<file path="src/rtl/serial_adder.sv">
// Bit-serial WIDTH-bit adder: one full_adder cell plus a carry flop, LSB first.
// Optional SERIAL_ADDER_OVF_EN adds a registered signed-overflow output (ovf).

module full_adder (
    input  logic a,
    input  logic b,
    input  logic ci,
    output logic s,
    output logic co
);
    assign s  = a ^ b ^ ci;
    assign co = (a & b) | (ci & (a ^ b));
endmodule

module serial_adder #(
    parameter int unsigned WIDTH = 8
) (
    input  logic             clk,
    input  logic             rst_n,
    input  logic             start,
    input  logic [WIDTH-1:0] a,
    input  logic [WIDTH-1:0] b,
    input  logic             cin,
    output logic             busy,
    output logic             done,
    output logic [WIDTH-1:0] sum,
`ifdef SERIAL_ADDER_OVF_EN
    output logic             ovf,
`endif
    output logic             cout
);
    localparam int unsigned CW = (WIDTH > 1) ? $clog2(WIDTH) : 1;

    typedef enum logic [1:0] {
        IDLE = 2'd0,
        RUN  = 2'd1,
        DONE = 2'd2
    } state_t;

    state_t           state, state_n;
    logic [WIDTH-1:0] a_sr, b_sr, sum_q;
    logic [CW-1:0]    cnt;
    logic             carry_q, cout_q;
    logic             fa_s, fa_c;
    logic             load, step, last;

    full_adder u_fa (
        .a  (a_sr[0]),
        .b  (b_sr[0]),
        .ci (carry_q),
        .s  (fa_s),
        .co (fa_c)
    );

    assign last = (cnt == CW'(WIDTH - 1));

    always_ff @(posedge clk or negedge rst_n) begin
        if (!rst_n) state <= IDLE;
        else        state <= state_n;
    end

    // DONE accepts a new start directly so back-to-back operations skip IDLE.
    always_comb begin
        state_n = state;
        load    = 1'b0;
        step    = 1'b0;
        busy    = 1'b0;
        done    = 1'b0;
        case (state)
            IDLE: begin
                if (start) begin
                    load    = 1'b1;
                    state_n = RUN;
                end
            end
            RUN: begin
                busy = 1'b1;
                step = 1'b1;
                if (last) state_n = DONE;
            end
            DONE: begin
                done = 1'b1;
                if (start) begin
                    load    = 1'b1;
                    state_n = RUN;
                end else begin
                    state_n = IDLE;
                end
            end
            default: state_n = IDLE;
        endcase
    end

    always_ff @(posedge clk or negedge rst_n) begin
        if (!rst_n) begin
            a_sr    <= '0;
            b_sr    <= '0;
            sum_q   <= '0;
            cnt     <= '0;
            carry_q <= 1'b0;
            cout_q  <= 1'b0;
        end else if (load) begin
            a_sr    <= a;
            b_sr    <= b;
            carry_q <= cin;
            cnt     <= '0;
        end else if (step) begin
            a_sr    <= a_sr >> 1;
            b_sr    <= b_sr >> 1;
            sum_q   <= {fa_s, sum_q[WIDTH-1:1]};
            carry_q <= fa_c;
            cnt     <= cnt + CW'(1);
            if (last) cout_q <= fa_c;
        end
    end

`ifdef SERIAL_ADDER_OVF_EN
    logic ovf_q;

    // On the last step carry_q is the carry into the MSB and fa_c the carry out.
    always_ff @(posedge clk or negedge rst_n) begin
        if (!rst_n)            ovf_q <= 1'b0;
        else if (step && last) ovf_q <= carry_q ^ fa_c;
    end

    assign ovf = ovf_q;
`endif

    assign sum  = sum_q;
    assign cout = cout_q;

endmodule

</file>
<file path="config.mk">
export PLATFORM = ihp-sg13g2
export DESIGN_NAME = serial_adder
export DESIGN_NICKNAME = d
export VERILOG_FILES = /design/src/rtl/serial_adder.sv
export SDC_FILE = /design/constraint.sdc
export NUM_CORES = 1
export LEC_CHECK = 0
export BUFFER_PORTS_ARGS = -buffer_cell sg13g2_buf_2
export CAP_MARGIN = 0
export CORE_MARGIN = 22
export CORE_UTILIZATION = 49
export DETAILED_ROUTE_END_ITERATION = 7
export PLACE_DENSITY = 0.73
export SLEW_MARGIN = 10
export SYNTH_ARGS = -nofsm -noshare
export SYNTH_HDL_FRONTEND = slang
export SYNTH_SLANG_ARGS = --single-unit
</file>
<file path="constraint.sdc">
create_clock -name clk -period 0.8 [get_ports clk]
set_input_delay 0.16 -clock clk [delete_from_list [all_inputs] [get_ports clk]]
set_output_delay 0.16 -clock clk [all_outputs]
set_load 0.03 [all_outputs]
</file>
==> results.toml, run 1 <==
[final_layout]
nets = 199
diodes = 0
drive_above_1_share_pct = 36.0
final_cell_mix = "buf_2, mux2_1, dfrbpq_1"
multi_input_area_um2 = 954
final_common_cell = "buf_2"
area_growth_pct = 29.3
regArea_mm2 = 0.00152
fin_area_mm2 = 0.00342
fill_cells = 238

[floorplan]
die_h_um = 117
num_io_pins = 31
die_w_um = 117
die-area_mm2 = 0.0138
placementRows = 19
initial_core_util_pct = 50.4
n_tap_cell = 0
core_area_mm2 = 0.00524

[detailed_routing]
drt_pre_antenna_iters = 4
ant_nets = 0
via_count = 1035
drt_wl_total_um = 4840
drc = 0
drtIter0Drc = 47
via_per_inst = 5.81
wl_per_cell_um = 27.2

[worst_setup_path]
r2r-start = "state[1]"
worst-setup-path-type = "register to register"
crit_path_start = "state[1]"
crit_fanout = 6
ff2ff_setup_slack_ps = -170
cp.arrival_ps = 1070
worst_ep_required_time_ps = 900
startpoint_type = "register"
end_kind = "register"

[yosys]
ys.flop_type = "dfrbpq_1"
yosysWarnings = 1
syn_area_mm2 = 0.00264
avgSynthCellArea_um2 = 22.8
yosysTopAreaCellShare_pct = 57.5
seq_area_frac_synth_pct = 57.5
yosysTopAreaCell = "dfrbpq_1"
ys_ff_latch = 31
synthCells = 116
synthTopCellsByArea = "dfrbpq_1, mux2_1, o21ai_1"
synth.distinct_cells = 22
syn_nets = 136

[sta]
slew_viol_final = 0
timing.final.ws_setup_ps = -174
clock.fmax_mhz = 1030
hold_viol = 0
fin_crit_sh_pct = 122
setup_viol_count_final = 23
relSlewSlack_pct = 94.1
fin_skew_ps = 3.95
min_period_ps = 974
worstMarginPinSlew_ps = 147
rsz0062_at_grt = "true"
drv_fanout = 0

[power]
power_density_mw_per_mm2 = 2130
irDropWorstVdd_v = 0.0104
p_int_mw = 5.38
fin_total_pwr_mw = 7.27
clock_power_share_pct = 10.7
p_sw_share_pct = 26.0
p_switching_mw = 1.89
leakage_nw = 145
p_seq_share_pct = 47.6
combPwrFrac_pct = 41.7

[clocking]
numClockSinks = 31
root_buffer = "buf_4"
cts_made_buffers = 9
worstSkewPairLatency_ps = 220
clockBufferDepth = 2
tritoncts = "done"
clk_pin_slew_ps = 40
cts_max_level = 3

[global_routing]
use_metal3_pct = 7.31
antenna_found_initial = 0
grt_pass1_vias = 1096
metal2_usage_pct = 13.4
metal4_usage_pct = 0.208
grt-ovfl-total = 0
grtUsageTotal_pct = 5.02
grt_pass1_wl_um = 7210
top_usage_layer = "Metal2"
grt_start_max_net_pins = 9

[run_status]
violations = "setup timing"
outcome = "finished, violations left"

[placed_design]
place_area_mm2 = 0.00302
dp_hpwl_um = 3530
globalplace.congestion = 0.489
io_buffers = 30

[job]
cap_violations = 0

[worst_hold_path]
hp-class = "input port to register"
hp-start = "a[7]"
[kinds of logic after synthesis]
family	Yosys count	synth area share (%)
multiplexers	30	20.6
AND/OR/NAND/NOR	22	7.28
AO/OA/AOI/OAI	17	6.25
XOR/XNOR	2	1.10
buffers and inverters	14	7.28
flip-flops	31	57.5
[what timing repair did]
action,CTS,global route
setup endpoints to repair,20,32
cloned,0,0
gates resized for setup,13,13
setup buffers,8,2
hold buffers,0,0
pin swaps,1,1
[routing by layer]
layer / up-vias / wire length, um
Metal1: 554 / -
Metal2: 461 / 2860
Metal3: 20 / 1870
Metal4: 0 / 106
Metal5: - / 0
[worst max-delay path, cell delays in order (launching register included)]
cell and delay (ps):
dfrbpq_1 190, nand2b_2 100, buf_1 120, buf_8 110
buf_16 70, mux2_1 150, mux2_1 110
[power by group through the flow]
stage | combinational (mW) | sequential (mW) | clock, mW
2_1_floorplan | 1.70 | 3.57 | 0
3_3_place_gp | 2.35 | 3.44 | 0
3_5_place_dp | 2.42 | 3.47 | 0
4_1_cts | 2.82 | 3.46 | 0.793
5_1_grt | 3.22 | 3.53 | 0.854
6_report | 3.03 | 3.46 | 0.777
[state kept, by name (all words and copies together) (netlist names)]
name and flops:
a_sr 8, b_sr 8, sum 8, cnt 3, state 2, carry_q 1
cout 1
[metrics by stage]
step | setup slack [ps] | setup TNS, ps | cells | utilization (%) | hold WS (ps)
6_report | -174 | -2230 | 178 | 65.2 | 103
5_1_grt | -208 | -3150 | 178 | 65.2 | 86.4
4_1_cts | -132 | -1680 | 176 | 63.3 | 94.0
2_1_floorplan | 4.48 | 0 | 116 | - | 256
3_3_place_gp | -40.9 | -199 | 158 | 57.7 | 290
3_5_place_dp | -78.3 | -461 | 158 | 57.7 | 288
[synthesized netlist by cell type (2+ instances only)]
library cell and n:
dfrbpq_1 31, mux2_1 30, o21ai_1 8, inv_1 6, nand2_1 6, nor2_1 6
a21oi_1 5, a22oi_1 3, buf_8 3, buf_2 2, nand3_1 2, nor2b_1 2
nor3_1 2, xnor2_1 2
[area by class of cell]
| class | instances | share of cell area, % |
|---|---|---|
| multi-input cells | 71 | 27.9 |
| clock buffers | 9 | 3.82 |
| inverters | 7 | 1.49 |
| flip-flops and latches | 31 | 44.5 |
| repair buffers | 59 | 22.1 |
| clock inverters | 1 | 0.159 |
[path summary, 6_finish.rpt]
check	endpoint	cells after the start
max	b_sr[2]	6
min	a_sr[7]	3
max reg2reg	b_sr[2]	6
min reg2reg	a_sr[7]	2
max in group asynchronous	sum[6]	2
min in group asynchronous	sum[3]	1
Note: power is estimated with default switching activity, not from simulation.
==> run 2, diff against run 1 <==
CORE_ASPECT_RATIO = 1.1   (was unset)
HOLD_SLACK_MARGIN = 0.05   (was unset)
==> run 2 against run 1 <==
Net effect: the run still ends with setup timing unresolved; clock power shrank 1%; combinational power shrank 3%; worst hold slack better by 7.2 ps; sequential cell count stayed put; via count fell by 2.8%; cell count is 1.7% lower; clock skew grew 2.3 ps; first-iteration DRC count down 11%; register-to-register slack improved by 50 ps; maximum frequency up 5.5%; global-route usage down 0.053 points; critical path type unchanged; largest cell class unchanged.
==> results.toml, run 2 (same netlist as run 1, synthesis figures left out) <==
[worst_setup_path]
crit_fanout = 3
path_delay_family = "simple AND/OR/NAND/NOR gates"
startpoint_type = "register"
cpMostUsedCell = "buf_8"
crit_path_max_incr_delay_ps = 170
worst_ep_required_time_ps = 890
worst-setup-path-type = "register to register"
critical_path.slowest_cell = "dfrbpq_1"
cp.arrival_ps = 1020
crit_chain = "nand2b_2, buf_8, inv_8, buf_8, and4_1, mux2_1"
ff2ff_setup_slack_ps = -120
end_kind = "register"
critPathBufInv = 3

[power]
power_density_mw_per_mm2 = 2130
clock_power_share_pct = 10.7
p_int_mw = 5.35
fin_total_pwr_mw = 7.17
leakage_nw = 148
combPwrFrac_pct = 41.2
irDropWorstVdd_v = 0.0189
p_seq_share_pct = 48.1
p_sw_share_pct = 25.4
p_switching_mw = 1.82

[sta]
slew_viol_final = 0
worstMarginPinSlew_ps = 167
timing.final.ws_setup_ps = -123
min_period_ps = 923
hold_viol = 0
drv_fanout = 0
fin_crit_sh_pct = 115
relSlewSlack_pct = 93.3
setup_tns_ps = -1560
setup_viol_count_final = 25
clock.fmax_mhz = 1080
rsz0062_at_grt = "true"
fin_skew_ps = 6.23

[global_routing]
antenna_found_initial = 0
grt-ovfl-total = 0
grt_pass1_vias = 1084
grt_start_max_net_pins = 9
grtUsageTotal_pct = 4.96
grt_pass1_wl_um = 6930

[floorplan]
core_area_mm2 = 0.00526
num_io_pins = 31
die_w_um = 114
n_tap_cell = 0
die_h_um = 121
initial_core_util_pct = 50.2
die-area_mm2 = 0.0138
placementRows = 20

[final_layout]
final_cell_mix = "buf_2, mux2_1, dfrbpq_1"
final_common_cell = "buf_2"
area_growth_pct = 27.3
drive_above_1_share_pct = 36.6
diodes = 0
nets = 196

[clocking]
worstSkewPairLatency_ps = 210
clk_pin_slew_ps = 40
root_buffer = "buf_4"
cts_max_level = 3
clockBufferDepth = 2
numClockSinks = 31
cts_hold_buf = 0
tritoncts = "done"
cts_made_buffers = 9

[detailed_routing]
dr_wl_metal3_um = 1870
via_count = 1006
drtIter0Drc = 42
wl_per_cell_um = 26.0
routed-wl-metal4_um = 39
drc = 0
metal2Wirelength_um = 2640
ant_nets = 0
drt_pre_antenna_iters = 4
via_per_inst = 5.75
drt_wl_total_um = 4560

[placed_design]
globalplace.congestion = 0.499
dp_hpwl_um = 3390
io_buffers = 30

[job]
cap_violations = 0

[run_status]
outcome = "finished, violations left"
violations = "setup timing"

[worst_hold_path]
hp-class = "input port to register"
## run 2: cell types whose count changed in the layout (fill, tap and decap cells not counted), moves of 2 or more
cell and change:
buf_8 -2, nor2b_2 -2, buf_2 +3, buf_1 -4
nor2b_1 +2
## run 2: power groups by stage
| stage | sequential, mW | clock, mW | combinational, mW |
|---|---|---|---|
| global placement | 3.43 | 0 | 2.25 |
| detailed placement | 3.46 | 0 | 2.30 |
| global route | 3.50 | 0.855 | 3.15 |
| floorplan | 3.57 | 0 | 1.70 |
| CTS | 3.45 | 0.776 | 2.70 |
| finish | 3.45 | 0.766 | 2.95 |
## run 2: path summary, 6_finish.rpt
check                      cells after the start      from        to
min reg2reg                                    2    sum[7]    sum[7]
max                                            6  state[1]      cout
min in group asynchronous                      1     rst_n   carry_q
min                                            3      b[7]   b_sr[7]
max reg2reg                                    6  state[1]      cout
max in group asynchronous                      2     rst_n  state[1]
## run 2: layout make-up
cell class / count / area [um^2]
multi-input combinational: 71 / 949
clock inverter: 1 / 5.44
fill: 253 / 1900
clock buffer: 9 / 131
timing repair buffer: 56 / 706
sequential: 31 / 1520
inverter: 7 / 50.8
## run 2: stage by stage
step / std cells / hold slack [ps] / util (%) / worst slack (ps) / area (um^2)
2_1_floorplan: 116 / 256 / - / 4.48 / 2650
3_3_place_gp: 158 / 290 / 56.5 / -21.3 / 2970
3_5_place_dp: 158 / 288 / 56.5 / -46.4 / 2970
4_1_cts: 172 / 109 / 61.8 / -115 / 3250
5_1_grt: 175 / 112 / 63.9 / -156 / 3360
6_report: 175 / 110 / 63.9 / -123 / 3360
## run 2: worst reg2reg max path: cells and delay by family (launching register included)
| family | cells | stage delay, ps |
|---|---|---|
| flops | 1 | 170 |
| mux | 1 | 170 |
| simple gates | 2 | 270 |
| buf+inv | 3 | 190 |
## run 2: metal layers
metal   vias to the layer above  GRT usage [%]  part of all wire [%]
Metal1                      549              -                     -
Metal5                        -              0                     0
Metal2                      444           13.3                    58
Metal4                        0              0                  0.86
Metal3                       13           7.32                    41
## run 2: what timing repair did
| action | CTS | global route |
|---|---|---|
| resized for setup | 13 | 10 |
| pin swaps | 1 | 2 |
| setup buffers | 4 | 4 |
| endpoints found under the hold margin | 0 | 0 |
| endpoints found under the setup margin | 19 | 31 |
==> run 3, diff against run 2 <==
GPL_TIMING_DRIVEN = 0   (was unset)
RECOVER_POWER = 50   (was unset)
==> run 3 against run 2 <==
Net effect: the run still ends with setup timing unresolved; sequential power barely moved; critical path depth grew 1; combinational power increased by 13%; maximum frequency grew 1.9%; clock-buffer cell count unchanged; clock power rose by 0.8%; routed wire length up 11%.
==> results.toml, run 3 (same netlist as run 1, synthesis figures left out) <==
[clocking]
clk_pin_slew_ps = 40
numClockSinks = 31
cts_hold_buf = 0
worstSkewPairLatency_ps = 220
root_buffer = "buf_4"
cts_made_buffers = 9
clockBufferDepth = 2
tritoncts = "done"
cts_max_level = 3

[sta]
clock.fmax_mhz = 1100
worstMarginPinSlew_ps = 228
drv_fanout = 0
slew_viol_final = 0
hold_viol = 0
rsz0062_at_grt = "true"
hold_slack_ps = 108
timing.final.ws_setup_ps = -105
setup_tns_ps = -1890
min_period_ps = 905
setup_viol_count_final = 29
fin_crit_sh_pct = 113
relSlewSlack_pct = 90.9
fin_skew_ps = 5.36

[run_status]
violations = "setup timing"
outcome = "finished, violations left"

[placed_design]
io_buffers = 30
place_area_mm2 = 0.00298
pre_cts_ws_ps = -485
dp_hpwl_um = 3560
globalplace.congestion = 0.496
dp.cells = 155

[floorplan]
n_tap_cell = 0
num_io_pins = 31
die_h_um = 121
core_area_mm2 = 0.00526
die-area_mm2 = 0.0138
initial_core_util_pct = 50.2
placementRows = 20
die_w_um = 114

[power]
fin_total_pwr_mw = 7.56
irDropWorstVdd_v = 0.0293
p_int_mw = 5.60
leakage_nw = 146
p_sw_share_pct = 25.9
power_density_mw_per_mm2 = 2190
combPwrFrac_pct = 43.9
clock_power_share_pct = 10.2
p_seq_share_pct = 45.9
p_switching_mw = 1.96

[final_layout]
fill_cells = 237
final_cell_mix = "mux2_1, dfrbpq_1, buf_2"
drive_above_1_share_pct = 36.3
nets = 192
utilization_pct = 65.7
area_growth_pct = 30.8
diodes = 0
final_cells = 171
fin_area_mm2 = 0.00345

[detailed_routing]
drc = 0
drtIter0Drc = 40
wl_per_cell_um = 29.5
via_per_inst = 5.94
via_count = 1016
drt_wl_total_um = 5040
ant_nets = 0
routed-wl-metal4_um = 144
drt_pre_antenna_iters = 4
dr_wl_metal3_um = 1880
metal2Wirelength_um = 3020
top_layer = "Metal4"

[worst_setup_path]
startpoint_type = "register"
critPathBufInv = 5
path_delay_family = "buffers and inverters"
end_kind = "register"
crit_path_max_incr_delay_ps = 170
cpMostUsedCell = "buf_16"
worst_ep_required_time_ps = 900
crit_chain = "nand2b_2, buf_8, buf_16, buf_16, buf_16, buf_16, mux2_1"
critical_path.slowest_cell = "dfrbpq_1"
worst-setup-path-type = "register to register"
cp.arrival_ps = 1000
crit_fanout = 8

[job]
cap_violations = 0

[global_routing]
grtUsageTotal_pct = 5.27
grt_pass1_vias = 1087
grt_start_max_net_pins = 9
grt-ovfl-total = 0
grt_pass1_wl_um = 7390
antenna_found_initial = 0

[worst_hold_path]
hp-class = "input port to register"
## run 3: final timing paths
| kind | cells past startpoint | end | slack [ps] | startpoint |
|---|---|---|---|---|
| hold reg to reg | 2 | sum[7] | 310 | sum[7] |
| setup / recovery | 7 | sum[3] | -110 | state[1] |
| min in group asynchronous | 1 | b_sr[2] | 170 | rst_n |
| max in group asynchronous | 3 | b_sr[5] | 70 | rst_n |
| setup reg to reg | 7 | sum[3] | -110 | state[1] |
| hold / removal | 3 | a_sr[7] | 110 | a[7] |
## run 3: routing by layer
metal / vias to the layer above / global-route usage (%)
Metal2: 450 / 14.8
Metal4: 0 / 0
Metal5: - / 0
Metal1: 541 / -
Metal3: 25 / 7.27
## run 3: area by class of cell
cell class / count / area, um^2 / area share [%]
Timing Repair Buffer: 45 / 584 / 16.9
Clock inverter: 1 / 5.44 / 0.158
Buffer: 7 / 205 / 5.93
Sequential cell: 31 / 1520 / 44.0
Multi-Input combinational cell: 71 / 958 / 27.7
Clock buffer: 9 / 131 / 3.78
Inverter: 7 / 50.8 / 1.47
## run 3: what timing repair did
action | 4_1_cts | 5_1_grt
endpoints found under the setup margin | 28 | 31
resized for setup | 27 | 10
setup buffers | 6 | 0
pin swaps | 4 | 3
hold endpoints to repair | 0 | 0
## run 3: tightest hold or removal path, cell delays in order
cell and delay, ps:
buf_2 60, nand2_1 30, a21oi_1 50
## run 3: power groups by stage
stage,sequential [mW],combinational (mW),clock (mW)
2_1_floorplan,3.57,1.70,0
3_3_place_gp,3.42,2.33,0
3_5_place_dp,3.46,2.45,0
4_1_cts,3.45,3.14,0.771
5_1_grt,3.52,3.51,0.837
6_report,3.47,3.32,0.772
